--- config.mk ---
export PLATFORM = asap7
export DESIGN_NAME = res_to_bcd_flat
export DESIGN_NICKNAME = d
export VERILOG_FILES = /design/src/rtl/res_to_bcd_pkg.sv /design/src/rtl/res_to_bcd_if.sv /design/src/rtl/bcd_add3_shift.sv /design/src/rtl/res_to_bcd.sv /design/src/flat_wrapper.sv
export SDC_FILE = /design/constraint.sdc
export NUM_CORES = 1
export LEC_CHECK = 0
export BUFFER_PORTS_ARGS = -buffer_cell BUFx3_ASAP7_75t_R
export CAP_MARGIN = 5
export CORE_ASPECT_RATIO = 1.2
export CORE_MARGIN = 1.2
export CORE_UTILIZATION = 49
export CORNER = WC
export CTS_CLUSTER_DIAMETER = 15
export DETAILED_ROUTE_END_ITERATION = 16
export GPL_TIMING_DRIVEN = 0
export HOLD_SLACK_MARGIN = 2.0
export PLACE_DENSITY = 0.73
export SLEW_MARGIN = 20
export SYNTH_ARGS = -nofsm -noshare
export SYNTH_HDL_FRONTEND = slang
export SYNTH_HIERARCHICAL = 1
export SYNTH_MINIMUM_KEEP_SIZE = 0
export SYNTH_SLANG_ARGS = --single-unit
--- constraint.sdc ---
# times in ps, capacitances in fF
create_clock -name CLK -period 550 [get_ports CLK]
set_clock_uncertainty 20 [all_clocks]
set_input_delay 110 -clock CLK [delete_from_list [all_inputs] [get_ports CLK]]
set_output_delay 110 -clock CLK [all_outputs]
set_load 10 [all_outputs]
--- src/rtl/res_to_bcd_pkg.sv ---
// Shared types and constants for the result-to-BCD converter.
// Latency: n/a (declarations only).
// Backpressure: n/a.
package res_to_bcd_pkg;

  typedef enum logic [1:0] {
    IDLE = 2'd0,
    INT  = 2'd1,
    FRAC = 2'd2,
    DONE = 2'd3
  } state_t;

  localparam logic [3:0] SIGN_NEG = 4'hA;
  localparam logic [3:0] SIGN_POS = 4'h0;
  localparam logic [3:0] BLANK    = 4'hF;

  // Sign nibble plus 14 value digits.
  localparam int NDIGITS     = 15;
  localparam int FRAC_DIGITS = 4;

endpackage

--- src/rtl/res_to_bcd_if.sv ---
// Request/result bundle between the ALU result register and the BCD converter.
// Latency: n/a (wires only).
// Backpressure: none; i_ce is a start strobe, done/o_bcd are level outputs.
// Ports: i_val (M), i_ce, is_fixed, is_signed from master; done, o_bcd (BCD_WIDTH) from slave.
interface res_to_bcd_if #(
  parameter int M         = 24,
  parameter int BCD_WIDTH = 60
) ();

  logic [M-1:0]         i_val;
  logic                 i_ce;
  logic                 is_fixed;
  logic                 is_signed;
  logic                 done;
  logic [BCD_WIDTH-1:0] o_bcd;

  modport master (
    output i_val, i_ce, is_fixed, is_signed,
    input  done, o_bcd
  );

  modport slave (
    input  i_val, i_ce, is_fixed, is_signed,
    output done, o_bcd
  );

endinterface

--- src/rtl/bcd_add3_shift.sv ---
// One double-dabble step: add 3 to every digit >= 5, then shift left one bit taking bit_in.
// Latency: combinational.
// Backpressure: none.
// Ports: din (14 BCD digits), bit_in (next binary bit, MSB first), dout (updated digits).
module bcd_add3_shift
  import res_to_bcd_pkg::*;
(
  input  logic [4*(NDIGITS-1)-1:0] din,
  input  logic                     bit_in,
  output logic [4*(NDIGITS-1)-1:0] dout
);

  localparam int W = 4*(NDIGITS-1);

  logic [W-1:0] adj;

  always_comb begin
    adj = din;
    for (int i = 0; i < NDIGITS-1; i++) begin
      if (din[4*i +: 4] >= 4'd5) begin
        adj[4*i +: 4] = din[4*i +: 4] + 4'd3;
      end
    end
    // The top digit never overflows because the magnitude is range-limited,
    // so the bit shifted out is always zero.
    dout = (adj << 1) | W'(bit_in);
  end

endmodule

--- src/rtl/res_to_bcd.sv ---
// Converts a signed/unsigned integer or fixed-point result into 15-nibble packed BCD (sign + 14 digits).
// Latency: done/o_bcd registered M+1 cycles after start (integer) or M-I_FRAC+FRAC_DIGITS+1 (fixed).
// Backpressure: none; i_ce only accepted in IDLE/DONE, ignored while converting.
// Ports: CLK, RST (sync active-low), bus (res_to_bcd_if.slave: i_val, i_ce, is_fixed, is_signed, done, o_bcd).
// Build option: define RES_TO_BCD_BLANK_EN to blank leading integer zeros and the positive sign with 4'hF.
module res_to_bcd
  import res_to_bcd_pkg::*;
#(
  parameter int M         = 24,
  parameter int I_FRAC    = 8,
  parameter int BCD_WIDTH = 60
) (
  input  logic          CLK,
  input  logic          RST,
  res_to_bcd_if.slave   bus
);

  localparam int IDW = 4*(NDIGITS-1);   // integer/value digit field
  localparam int FDW = 4*FRAC_DIGITS;   // fraction digit field
  localparam int FW  = I_FRAC + 4;      // fraction times ten
  localparam int CW  = $clog2(M + 1);   // step counter

  if (BCD_WIDTH != 4*NDIGITS || M > 46 || I_FRAC < 1 || I_FRAC >= M || M - I_FRAC > 33) begin : g_param_err
    $error("res_to_bcd: illegal parameter combination");
  end

  state_t                 state_q, state_d;
  logic                   fixed_q, fixed_d;
  logic                   neg_q, neg_d;
  logic [M-1:0]           sh_q, sh_d;        // magnitude bits still to feed, MSB first
  logic [IDW-1:0]         dig_q, dig_d;      // double-dabble accumulator
  logic [I_FRAC-1:0]      frac_q, frac_d;    // remaining binary fraction
  logic [FDW-1:0]         fd_q, fd_d;        // fraction digits, first digit ends up MS
  logic [CW-1:0]          cnt_q, cnt_d;
  logic                   done_q, done_d;
  logic [BCD_WIDTH-1:0]   bcd_q, bcd_d;

  logic                   neg_in;
  logic [M-1:0]           mag_in;
  logic [CW-1:0]          n_int;
  logic [IDW-1:0]         dig_sh;
  logic [FW-1:0]          prod;
  logic [IDW-1:0]         res_dig;
  logic [3:0]             res_sign;

  // Two's-complement negate in M bits; the most negative value lands on 2^(M-1) unsigned.
  assign neg_in = bus.is_signed & bus.i_val[M-1];
  assign mag_in = neg_in ? -bus.i_val : bus.i_val;

  assign n_int  = fixed_q ? CW'(M - I_FRAC) : CW'(M);
  assign prod   = (FW'(frac_q) << 3) + (FW'(frac_q) << 1);

  bcd_add3_shift u_add3 (
    .din    (dig_q),
    .bit_in (sh_q[M-1]),
    .dout   (dig_sh)
  );

  // Final digit layout and optional leading-zero blanking, evaluated in the completion cycle.
  always_comb begin
    int  lo;
    logic lead;
    res_dig  = fixed_q ? {dig_q[IDW-FDW-1:0], fd_q} : dig_q;
    res_sign = neg_q ? SIGN_NEG : SIGN_POS;
    lo       = fixed_q ? FRAC_DIGITS : 0;
    lead     = 1'b1;
`ifdef RES_TO_BCD_BLANK_EN
    // Walk the integer field from its top digit down, stopping above the units digit.
    for (int i = NDIGITS-2; i > 0; i--) begin
      if (i > lo) begin
        if (lead && res_dig[4*i +: 4] == 4'd0) begin
          res_dig[4*i +: 4] = BLANK;
        end else begin
          lead = 1'b0;
        end
      end
    end
    res_sign = neg_q ? SIGN_NEG : BLANK;
`else
    if (lead && lo < 0) begin
      res_sign = BLANK;
    end
`endif
  end

  always_comb begin
    state_d = state_q;
    fixed_d = fixed_q;
    neg_d   = neg_q;
    sh_d    = sh_q;
    dig_d   = dig_q;
    frac_d  = frac_q;
    fd_d    = fd_q;
    cnt_d   = cnt_q;
    done_d  = done_q;
    bcd_d   = bcd_q;

    case (state_q)
      IDLE, DONE: begin
        if (bus.i_ce) begin
          state_d = INT;
          fixed_d = bus.is_fixed;
          neg_d   = neg_in;
          // Fixed mode feeds only the integer bits, left-aligned so the MSB goes first.
          sh_d    = bus.is_fixed ? {mag_in[M-1:I_FRAC], {I_FRAC{1'b0}}} : mag_in;
          frac_d  = mag_in[I_FRAC-1:0];
          dig_d   = '0;
          fd_d    = '0;
          cnt_d   = '0;
          done_d  = 1'b0;
        end
      end
      INT: begin
        if (cnt_q < n_int) begin
          dig_d = dig_sh;
          sh_d  = sh_q << 1;
          cnt_d = cnt_q + CW'(1);
          if (fixed_q && cnt_q == n_int - CW'(1)) begin
            state_d = FRAC;
            cnt_d   = '0;
          end
        end else begin
          bcd_d   = {res_sign, res_dig};
          done_d  = 1'b1;
          state_d = DONE;
        end
      end
      FRAC: begin
        if (cnt_q < CW'(FRAC_DIGITS)) begin
          // Truncating decimal expansion: integer part of f*10 is the next digit.
          fd_d   = {fd_q[FDW-5:0], prod[FW-1:I_FRAC]};
          frac_d = prod[I_FRAC-1:0];
          cnt_d  = cnt_q + CW'(1);
        end else begin
          bcd_d   = {res_sign, res_dig};
          done_d  = 1'b1;
          state_d = DONE;
        end
      end
      default: state_d = IDLE;
    endcase
  end

  always_ff @(posedge CLK) begin
    if (!RST) begin
      state_q <= IDLE;
      fixed_q <= 1'b0;
      neg_q   <= 1'b0;
      sh_q    <= '0;
      dig_q   <= '0;
      frac_q  <= '0;
      fd_q    <= '0;
      cnt_q   <= '0;
      done_q  <= 1'b0;
      bcd_q   <= '0;
    end else begin
      state_q <= state_d;
      fixed_q <= fixed_d;
      neg_q   <= neg_d;
      sh_q    <= sh_d;
      dig_q   <= dig_d;
      frac_q  <= frac_d;
      fd_q    <= fd_d;
      cnt_q   <= cnt_d;
      done_q  <= done_d;
      bcd_q   <= bcd_d;
    end
  end

  assign bus.done  = done_q;
  assign bus.o_bcd = bcd_q;

endmodule

--- src/flat_wrapper.sv ---
// flat-port wrapper written by rule: the top's interface ports become plain ports
module res_to_bcd_flat import res_to_bcd_pkg::*;
#(
  parameter int M         = 24,
  parameter int I_FRAC    = 8,
  parameter int BCD_WIDTH = 60
)
  (CLK, RST, bus_i_val, bus_i_ce, bus_is_fixed, bus_is_signed, bus_done, bus_o_bcd);
  res_to_bcd_if #(.M(M), .BCD_WIDTH(BCD_WIDTH)) bus_i ();
  input  logic CLK;
  input  logic RST;
  input wire logic [$bits(bus_i.i_val)-1:0] bus_i_val;
  input wire logic [$bits(bus_i.i_ce)-1:0] bus_i_ce;
  input wire logic [$bits(bus_i.is_fixed)-1:0] bus_is_fixed;
  input wire logic [$bits(bus_i.is_signed)-1:0] bus_is_signed;
  output wire logic [$bits(bus_i.done)-1:0] bus_done;
  output wire logic [$bits(bus_i.o_bcd)-1:0] bus_o_bcd;
  assign bus_i.i_val = bus_i_val;
  assign bus_i.i_ce = bus_i_ce;
  assign bus_i.is_fixed = bus_is_fixed;
  assign bus_i.is_signed = bus_is_signed;
  assign bus_done = bus_i.done;
  assign bus_o_bcd = bus_i.o_bcd;
  res_to_bcd #(.M(M), .I_FRAC(I_FRAC), .BCD_WIDTH(BCD_WIDTH)) u_core (.CLK(CLK), .RST(RST), .bus(bus_i));
endmodule
== Word-level counts from Yosys, hierarchy flattened ==
Cells that the tools add are included.

* Register bits after elaboration: 174
* Word-level logic and storage cells: 120

* $add $sub $neg: 18
* Magnitude comparators: 17
* Equal/unequal tests: 10
* Multiplexer cells: 50
* Bitwise gates (word level): 2
* Reduce and logical (&&, ||, !) cells: 13

{| class="wikitable"
|+ Operator list
! kind !! count
|-
| two-way mux 56 bit || 3
|-
| two-way mux 60 bit || 2
|-
| case mux 60 bit (2 select lines) || 1
|-
| case mux 56 bit (2 select lines) || 1
|-
| two-way mux 24 bit || 3
|-
| two-way mux 4 bit || 16
|-
| >= comparator 4 x 3 -> 1 bit (second input constant) || 14
|-
| OR 56 x 1 -> 56 bit || 1
|-
| adder 4 x 2 -> 4 bit (second input constant) || 13
|-
| case mux 24 bit (2 select lines) || 1
|-
| less-than comparator 32 x 1 -> 1 bit (second input constant) || 1
|-
| two-way mux 16 bit || 2
|-
| case mux 16 bit (2 select lines) || 1
|-
| two-way mux 8 bit || 3
|-
| negation 24 bit || 1
|-
| two-way mux 5 bit || 4
|-
| AND reduction 3 bit || 6
|-
| case mux 8 bit (2 select lines) || 1
|-
| case mux 5 bit (3 select lines) || 1
|-
| adder 11 x 9 -> 12 bit || 1
|-
| two-way mux 2 bit || 4
|-
| two-way mux 3 bit || 2
|-
| != test 2 bit (second input constant) || 3
|-
| case mux 2 bit (3 select lines) || 1
|-
| 18 further kinds || 24
|}

== Longest topological paths before layout ==
Gate-level depths: netlist (run 1).

* Depth in word-level cells: 7
* Gate-level depth with buffers: 10
* Gate-level depth less buffers: 7

== Modules after synthesis ==
Netlist (run 1), hierarchy kept.

{| class="wikitable"
|+ By module, submodules not included
! module !! times used !! cells an instance !! area an instance (µm²) !! seq. area each (µm²)
|-
| res_to_bcd || 1 || 1181 || 138.291 || 49.864
|-
| bcd_add3_shift || 1 || 175 || 17.102 || 0.000
|}

== Least setup slack after synthesis (run 1) ==
Ideal clock, no wire load.

* Kind: register to register
* Start: reg u_core.frac_q[3]
* End: reg u_core.fd_q[1]
* Setup time: 8.5 ps
* Arrival: 451.5 ps
* Setup slack: 70.1 ps
* Stages on the path, launching flop included: 10
* Path buffers: 2
* Period minus slack after synthesis: 479.9 ps
* Path through: DFFHQNx1 -> BUFx2 -> INVx1 -> FAx1 -> MAJx2 -> MAJx2 -> OA211x2 -> OA21x2 -> AO32x1 -> BUFx2

* Word-level cells in the longest chain between the ends: 3

{| class="wikitable"
|+ Ends and longest elaborated chain
! item !! line !! source
|-
| start, declared || res_to_bcd.sv:32 || <nowiki>logic [I_FRAC-1:0] frac_q, frac_d;</nowiki>
|-
| start signal, assigned || res_to_bcd.sv:162 || <nowiki>frac_q <= frac_d;</nowiki>
|-
| adder 11 x 9 -> 12 bit || res_to_bcd.sv:51 || <nowiki>assign prod = (FW'(frac_q) << 3) + (FW'(frac_q) << 1);</nowiki>
|-
| two-way mux 16 bit || res_to_bcd.sv:129 || <nowiki>if (cnt_q < CW'(FRAC_DIGITS)) begin</nowiki>
|-
| case mux 16 bit (2 select lines) || res_to_bcd.sv:98 || <nowiki>case (state_q)</nowiki>
|-
| end signal, assigned || res_to_bcd.sv:152 || <nowiki>fd_q <= '0;</nowiki>
|-
| end signal, assigned || res_to_bcd.sv:163 || <nowiki>fd_q <= fd_d;</nowiki>
|-
| end, declared || res_to_bcd.sv:33 || <nowiki>logic [FDW-1:0] fd_q, fd_d;</nowiki>
|}

No other way between the ends. The select of a mux whose other input is x is not followed.
A chain may end at the register's enable or synchronous reset.

== Final worst setup path (run 1) ==
* Start: reg u_core.state_q[1]
* End: reg u_core.bcd_q[12] (netlist: u_core/bus.o_bcd[12])

* Word-level cells in the longest chain between the ends: 3

{| class="wikitable"
|+ Ends and longest elaborated chain
! item !! line !! source
|-
| start, declared || res_to_bcd.sv:27 || <nowiki>state_t state_q, state_d;</nowiki>
|-
| start signal, assigned || res_to_bcd.sv:157 || <nowiki>state_q <= state_d;</nowiki>
|-
| == test 2 bit / == test 2 x 1 -> 1 bit (equally long branches) || res_to_bcd.sv:98 ||
|-
| != test 2 bit (no line) / nonzero test 2 bit (equally long branches) || -- ||
|-
| AND reduction 3 bit (no line) || -- ||
|-
| end signal, assigned || res_to_bcd.sv:155 || <nowiki>bcd_q <= '0;</nowiki>
|-
| end signal, assigned || res_to_bcd.sv:166 || <nowiki>bcd_q <= bcd_d;</nowiki>
|-
| end, declared || res_to_bcd.sv:36 || <nowiki>logic [BCD_WIDTH-1:0] bcd_q, bcd_d;</nowiki>
|}

Several ways; a longest one is shown, not always the timed one.

==> results of run 1 <==
through the flow:
step           worst slack [ps]  instances   util  cell area (um2)  power (uW)
2_1_floorplan              70.1       1357      -              155         389
5_1_grt                    7.71       1616  0.557              173         684
4_1_cts                    26.8       1616  0.557              173         672
3_3_place_gp               24.0       1584  0.538              167         405
6_report                   26.2       1616  0.557              173         669
3_5_place_dp               23.2       1584  0.538              167         406
state kept, by name, indices dropped and copies added, names as in the netlist, 2 cells and up:
signal            cells
u_core/fd_q          16
u_core/frac_q         8
u_core/state_q        2
u_core/bus.o_bcd     57
u_core/cnt_q          5
u_core/sh_q          24
u_core/dig_q         56
worst max path at each step:
stage          cells after the start                    to         startpoint  slack [ps]
5_1_grt                            9  u_core/bus.o_bcd[45]  u_core/state_q[1]           8
2_1_floorplan                      9        u_core/fd_q[1]   u_core/frac_q[3]          70
6_report                           8  u_core/bus.o_bcd[12]  u_core/state_q[1]          26
4_1_cts                            9  u_core/bus.o_bcd[45]  u_core/state_q[1]          27
3_3_place_gp                       7       u_core/sh_q[21]       bus_i_val[4]          24
3_5_place_dp                       7       u_core/sh_q[21]       bus_i_val[4]          23
per-layer routing:
layer,vias to the layer above,part of all wire
M6,0,0
M4,60,0.068
M3,534,0.53
M1,4667,-
M2,6207,0.39
M7,-,0
M5,0,0.016
kinds of logic (layout without fill, tap and decap cells):
group / count (synthesis) / in the layout / synth area share
xor gates and xnor gates: 33 / 33 / 0.0342
other: 1 / 2 / 0.000281
adders and majority gates: 3 / 3 / 0.00300
AOI/OAI and AO/OA: 401 / 401 / 0.276
DFF: 171 / 171 / 0.321
and+or+nand+nor: 399 / 399 / 0.230
buffers and inverters: 348 / 465 / 0.135
area by class of cell:
cell class,count,share of cell area
clock inverters,7,0.00556
multi-input cells,836,0.488
repair buffers,85,0.0430
clock buffers,25,0.0295
inverters,176,0.0457
plain buffers,172,0.0759
flip-flops and latches,171,0.288
tie cells,2,0.000505
well taps,142,0.0239
cells in the mapped netlist, types with 20 or more instances:
cell type and number:
AOI21x1 25, BUFx3 20, OA21x2 45, XOR2x2 23, INVx1 162, AO21x1 158, DFFHQNx1 171, NOR2x1 110
AND3x1 78, OR3x1 34, OAI21x1 23, AND2x2 69, NAND2x1 75, OA211x2 101, BUFx2 147
worst register-to-register path: stages (launching register included):
cell and delay, ps:
DFFHQNx1 88, INVx1 50, NAND2x1 76, AO22x1 52
BUFx3 42, BUFx6f 47, BUFx2 54, OA211x2 48
BUFx2 26
power breakdown:
part           internal [uW]  switching (uW)
registers                299            3.96
logic                   40.4            49.9
clock network            158             114
==> reports/qor.yml, run 1 <==
rr_endpoint: "u_core/bus.o_bcd[12]"
multiInputGateArea_um2: 84.4
start_util: 0.500
timing.slew.headroom: 0.585
grt_util_m4: 0.0202
status: "finished clean"
synth_seq_area_share: 0.321
clock_sinks: 171
fmax_mhz: 1910
drtIter0Drc: 289
die_y_um: 21.9
m4WireLength_um: 220
rows: 71
drv_slew: 0
cts_setup_buffers: 0
num_io_pins: 90
cts.reportedPaths.clkPinSlew_ps: 27
antennaDiodeCount: 0
grt_use_total: 0.0953
path_cells: "INVx1 > NAND2x1 > AO22x1 > BUFx3 > BUFx6f > BUFx2 > OA211x2 > BUFx2"
syn_area_um2: 155
max_stage_delay_ps: 88
syn_avg_cell_area_um2: 0.115
routabilityCongestion: 0.556
ir_drop_mv: 2.17
cp_data_arrival_time_ps: 611
fin_setup_tns_ps: 0
core_area_um2: 311
whs_path_depth: 3
nets: 1491
worstPathMaxFanout: 10
via_count: 11468
n_fill_cell: 1774
ys_top_cells_by_area: "DFFHQNx1 32%, AO21x1 8.9%, OA211x2 7.6%"
cp_top_family: "buffers and inverters"
final-hold-violation-count: 0
rr_startpoint: "u_core/state_q[1]"
worst-r2r-setup-slack_ps: 26
hp-class: "in2reg"
cts-htree-levels: 4
cts_resized: 0
power_density_nw_per_um2: 3860
worst_slew_pin_slew_ps: 133
min_period_ps: 524
cp.required_ps: 637
vias_per_cell: 7.10
grt-ovfl-total: 0
die_area_um2: 409
drc_errors: 0
drv_cap: 0
cts_buffer_depth: 2
path_buf_inv: 5
synth_top_area_share: 0.321
finalSetupViolations: 0
grt_pass1_wl_mm: 5.10
grt_pass1_vias: 10485
final_common_cell: "DFFHQNx1"
hold_buffers: 0
post_drt_wl_per_cell_um: 1.99
timing.hold.ws_ps: 10.2
areaGrowthSynthToFinish_pct: 11.4
clock_latency_ps: 129
drive_gt1_frac: 0.391
cts_made_buffers: 17
synth_area_leader_cell: "DFFHQNx1"
criticalPathCategory: "reg2reg"
dr.pass1.iters: 4
m3_usage: 0.207
crit_slowest_cell: "DFFHQNx1"
worstSetupStartpointType: "flip-flop"
postRouteAntennaNets: 0
place.port_buffers: 85
yosys_most_used_dff: "DFFHQNx1"
postSynthCellCount: 1356
routedLengthm2_mm: 1.24
rsz0062_at_grt: "false"
m2_usage: 0.213
ys_warn_count: 34
wl_m3_mm: 1.71
synthArstFlopShare: 0
worst-r2r-cell-count: 8
cts_root_buf: "BUFx4"
register_area_um2: 49.9
end_kind: "flip-flop"
die_w_um: 18.7
holdPathEnd: "u_core/sh_q[4]"
hold_start: "bus_is_fixed"
grt-busiest-layer: "M2"
grt_max_degree: 17
layout_common_cells: "171 x DFFHQNx1, 162 x INVx1, 158 x AO21x1"
place.detailed.hpwl_mm: 2.41
cts_tree: "done"
ys_ff_latch: 171
wl_mm: 3.21
path_common_cell: "BUFx2"
power.leakage_uw: 2.57
period_share: 0.952
ys_types: 43
Note: power is estimated with default switching activity, not from simulation.
==> inputs of run 2 (changes only) <==
CORE_UTILIZATION = 52   (was 49)
PLACE_DENSITY = 0.76   (was 0.73)
==> run 2 against run 1 <==
Worst setup slack better by 0.90 ps. Total power increased by 1.0%. Clock power up 3%. Cell count decreased by 0.19%. Utilization rose by 3.6 points. Sequential power about the same. Largest power group unchanged. Cell area is 0.29% higher. Combinational power is essentially flat. Highest routed layer unchanged. Register-to-register slack is essentially flat.
==> reports/qor.yml, run 2 (synthesis results as in run 1) <==
status: "finished clean"  # unchanged
hold_buffers: 0  # unchanged
final_common_cell: "DFFHQNx1"  # unchanged
worst-r2r-cell-count: 8  # unchanged
cts_buffer_depth: 2  # unchanged
timing.slew.headroom: 0.588  # was 0.585
crit_slowest_cell: "DFFHQNx1"  # unchanged
start_util: 0.531  # was 0.500
grt_max_degree: 17  # unchanged
cts_root_buf: "BUFx4"  # unchanged
clock_sinks: 171  # unchanged
finalNonFillerCells: 1613  # was 1616
worstPathMaxFanout: 10  # unchanged
path_cells: "INVx1 > NAND2x1 > AO22x1 > BUFx3 > BUFx6f > BUFx2 > OA211x2 > BUFx2"  # unchanged
postRouteAntennaNets: 0  # unchanged
vias_per_cell: 7.16  # was 7.10
rr_startpoint: "u_core/state_q[1]"  # unchanged
switchingPower_uw: 173  # was 168 uW
worstSetupStartpointType: "flip-flop"  # unchanged
timing.hold.ws_ps: 22.3  # was 10.2 ps
drc_errors: 0  # unchanged
worst-r2r-setup-slack_ps: 27  # was 26 ps
fmax_mhz: 1910  # about the same
routedLengthm2_mm: 1.19  # was 1.24 mm
finalInstanceArea_um2: 174  # was 173 um2
via_count: 11551  # was 11468
hold_start: "bus_i_ce"  # was bus_is_fixed
finalPower_uw: 676  # was 669 uW
grt_pass1_vias: 10308  # was 10485
cts-htree-levels: 4  # unchanged
cp.required_ps: 636  # was 637 ps
min_period_ps: 523  # was 524 ps
m4WireLength_um: 258  # was 220 um
whs_path_depth: 3  # unchanged
power_density_nw_per_um2: 3890  # was 3860 nW/um2
rr_endpoint: "u_core/bus.o_bcd[11]"  # was u_core/bus.o_bcd[12]
nets: 1492  # was 1491
criticalPathCategory: "reg2reg"  # unchanged
multiInputGateArea_um2: 84.4  # unchanged
wl_m3_mm: 1.68  # was 1.71 mm
routabilityCongestion: 0.554  # was 0.556
place_area_um2: 167  # about the same
post_drt_wl_per_cell_um: 1.97  # was 1.99 um
grt_use_total: 0.0993  # was 0.0953
n_fill_cell: 1656  # was 1774
die_y_um: 21.3  # was 21.9 um
cts_tree: "done"  # unchanged
p_int_uw: 500  # was 498 uW
path_common_cell: "BUFx2"  # unchanged
grt-ovfl-total: 0  # unchanged
finalSetupViolations: 0  # unchanged
power_frac_comb: 0.136  # was 0.138
place.detailed.hpwl_mm: 2.39  # was 2.41 mm
layout_common_cells: "171 x DFFHQNx1, 162 x INVx1, 158 x AO21x1"  # unchanged
largest_register_ffs: 57  # unchanged
drive_gt1_frac: 0.392  # was 0.391
holdPathEnd: "u_core/state_q[0]"  # was u_core/sh_q[4]
cp_top_family: "buffers and inverters"  # unchanged
period_share: 0.951  # was 0.952
cts.reportedPaths.clkPinSlew_ps: 26  # was 27 ps
register_area_um2: 49.9  # unchanged
antennaDiodeCount: 0  # unchanged
dr.pass1.iters: 4  # unchanged
power.leakage_uw: 2.57  # about the same
cts_resized: 0  # unchanged
core_area_um2: 293  # was 311 um2
end_kind: "flip-flop"  # unchanged
switching_share: 0.257  # was 0.251
rsz0062_at_grt: "false"  # unchanged
areaGrowthSynthToFinish_pct: 11.7  # was 11.4%
hp-class: "in2reg"  # unchanged
cts_setup_buffers: 0  # unchanged
path_buf_inv: 5  # unchanged
clock_power_share: 0.414  # was 0.408
dp_cells: 1580  # was 1584
num_io_pins: 90  # unchanged
fin_setup_tns_ps: 0  # unchanged
drv_cap: 0  # unchanged
die_area_um2: 388  # was 409 um2
max_stage_delay_ps: 88  # about the same
drv_slew: 0  # unchanged
clock_latency_ps: 129  # about the same
grt_pass1_wl_mm: 5.03  # was 5.10 mm
rows: 69  # was 71
final-hold-violation-count: 0  # unchanged
ir_drop_mv: 2.11  # was 2.17 mV
worst_slew_pin_slew_ps: 132  # was 133 ps
drtIter0Drc: 276  # was 289
wl_mm: 3.17  # was 3.21 mm
die_w_um: 18.2  # was 18.7 um
seqPwrFrac: 0.450  # was 0.454
cts_made_buffers: 17  # unchanged
place.port_buffers: 85  # unchanged
cp_data_arrival_time_ps: 609  # was 611 ps
==> run 2: worst max-delay path by stage <==
| stage | start | slack, ps | endpoint | depth (start not counted) |
|---|---|---|---|---|
| after floorplan | u_core/frac_q[3] | 70 | u_core/fd_q[1] | 9 |
| after global placement | bus_i_val[4] | 25 | u_core/sh_q[21] | 7 |
| after detailed placement | bus_i_val[4] | 23 | u_core/sh_q[19] | 7 |
| after CTS | u_core/state_q[1] | 30 | u_core/bus.o_bcd[52] | 9 |
| after global routing | u_core/state_q[1] | 4 | u_core/bus.o_bcd[11] | 8 |
| final | u_core/state_q[1] | 27 | u_core/bus.o_bcd[11] | 8 |
==> run 2: final cells by class <==
class,count,share of cell area
Multi-Input combinational cell,836,0.486
Sequential cell,171,0.287
Buffer,172,0.0757
Inverter,176,0.0456
Timing Repair Buffer,86,0.0433
Clock buffer,22,0.0286
Tap cell,138,0.0232
Clock inverter,10,0.00949
Tie cell,2,0.000504
==> run 2: metal layers <==
metal  global-route usage  part of all wire  vias up
M7                      0                 0        -
M6                      0                 0        0
M5                 0.0175             0.014        0
M4                 0.0242             0.081       57
M3                  0.217              0.53      581
M2                  0.220              0.38     6243
M1                      -                 -     4670
==> run 2: worst reg2reg max path: cells and delay by family, from the launching register on <==
| family | cells | stage delay, ps |
|---|---|---|
| buf+inv | 5 | 218 |
| compound gates | 2 | 101 |
| flops | 1 | 88 |
| simple gates | 1 | 76 |
==> run 2: through the flow <==
step	utilization	worst slack (ps)
final	0.593	27.1
after global routing	0.593	4.04
after CTS	0.593	30.1
after detailed placement	0.570	23.4
after global placement	0.570	25.1
after floorplan	-	70.1
==> run 2: power by group through the flow <==
stage          clock [uW]  sequential, uW  combinational [uW]
3_3_place_gp            0             314                90.8
6_report              280             304                92.1
5_1_grt               291             304                96.2
3_5_place_dp            0             314                91.4
4_1_cts               282             304                91.5
2_1_floorplan           0             313                75.2
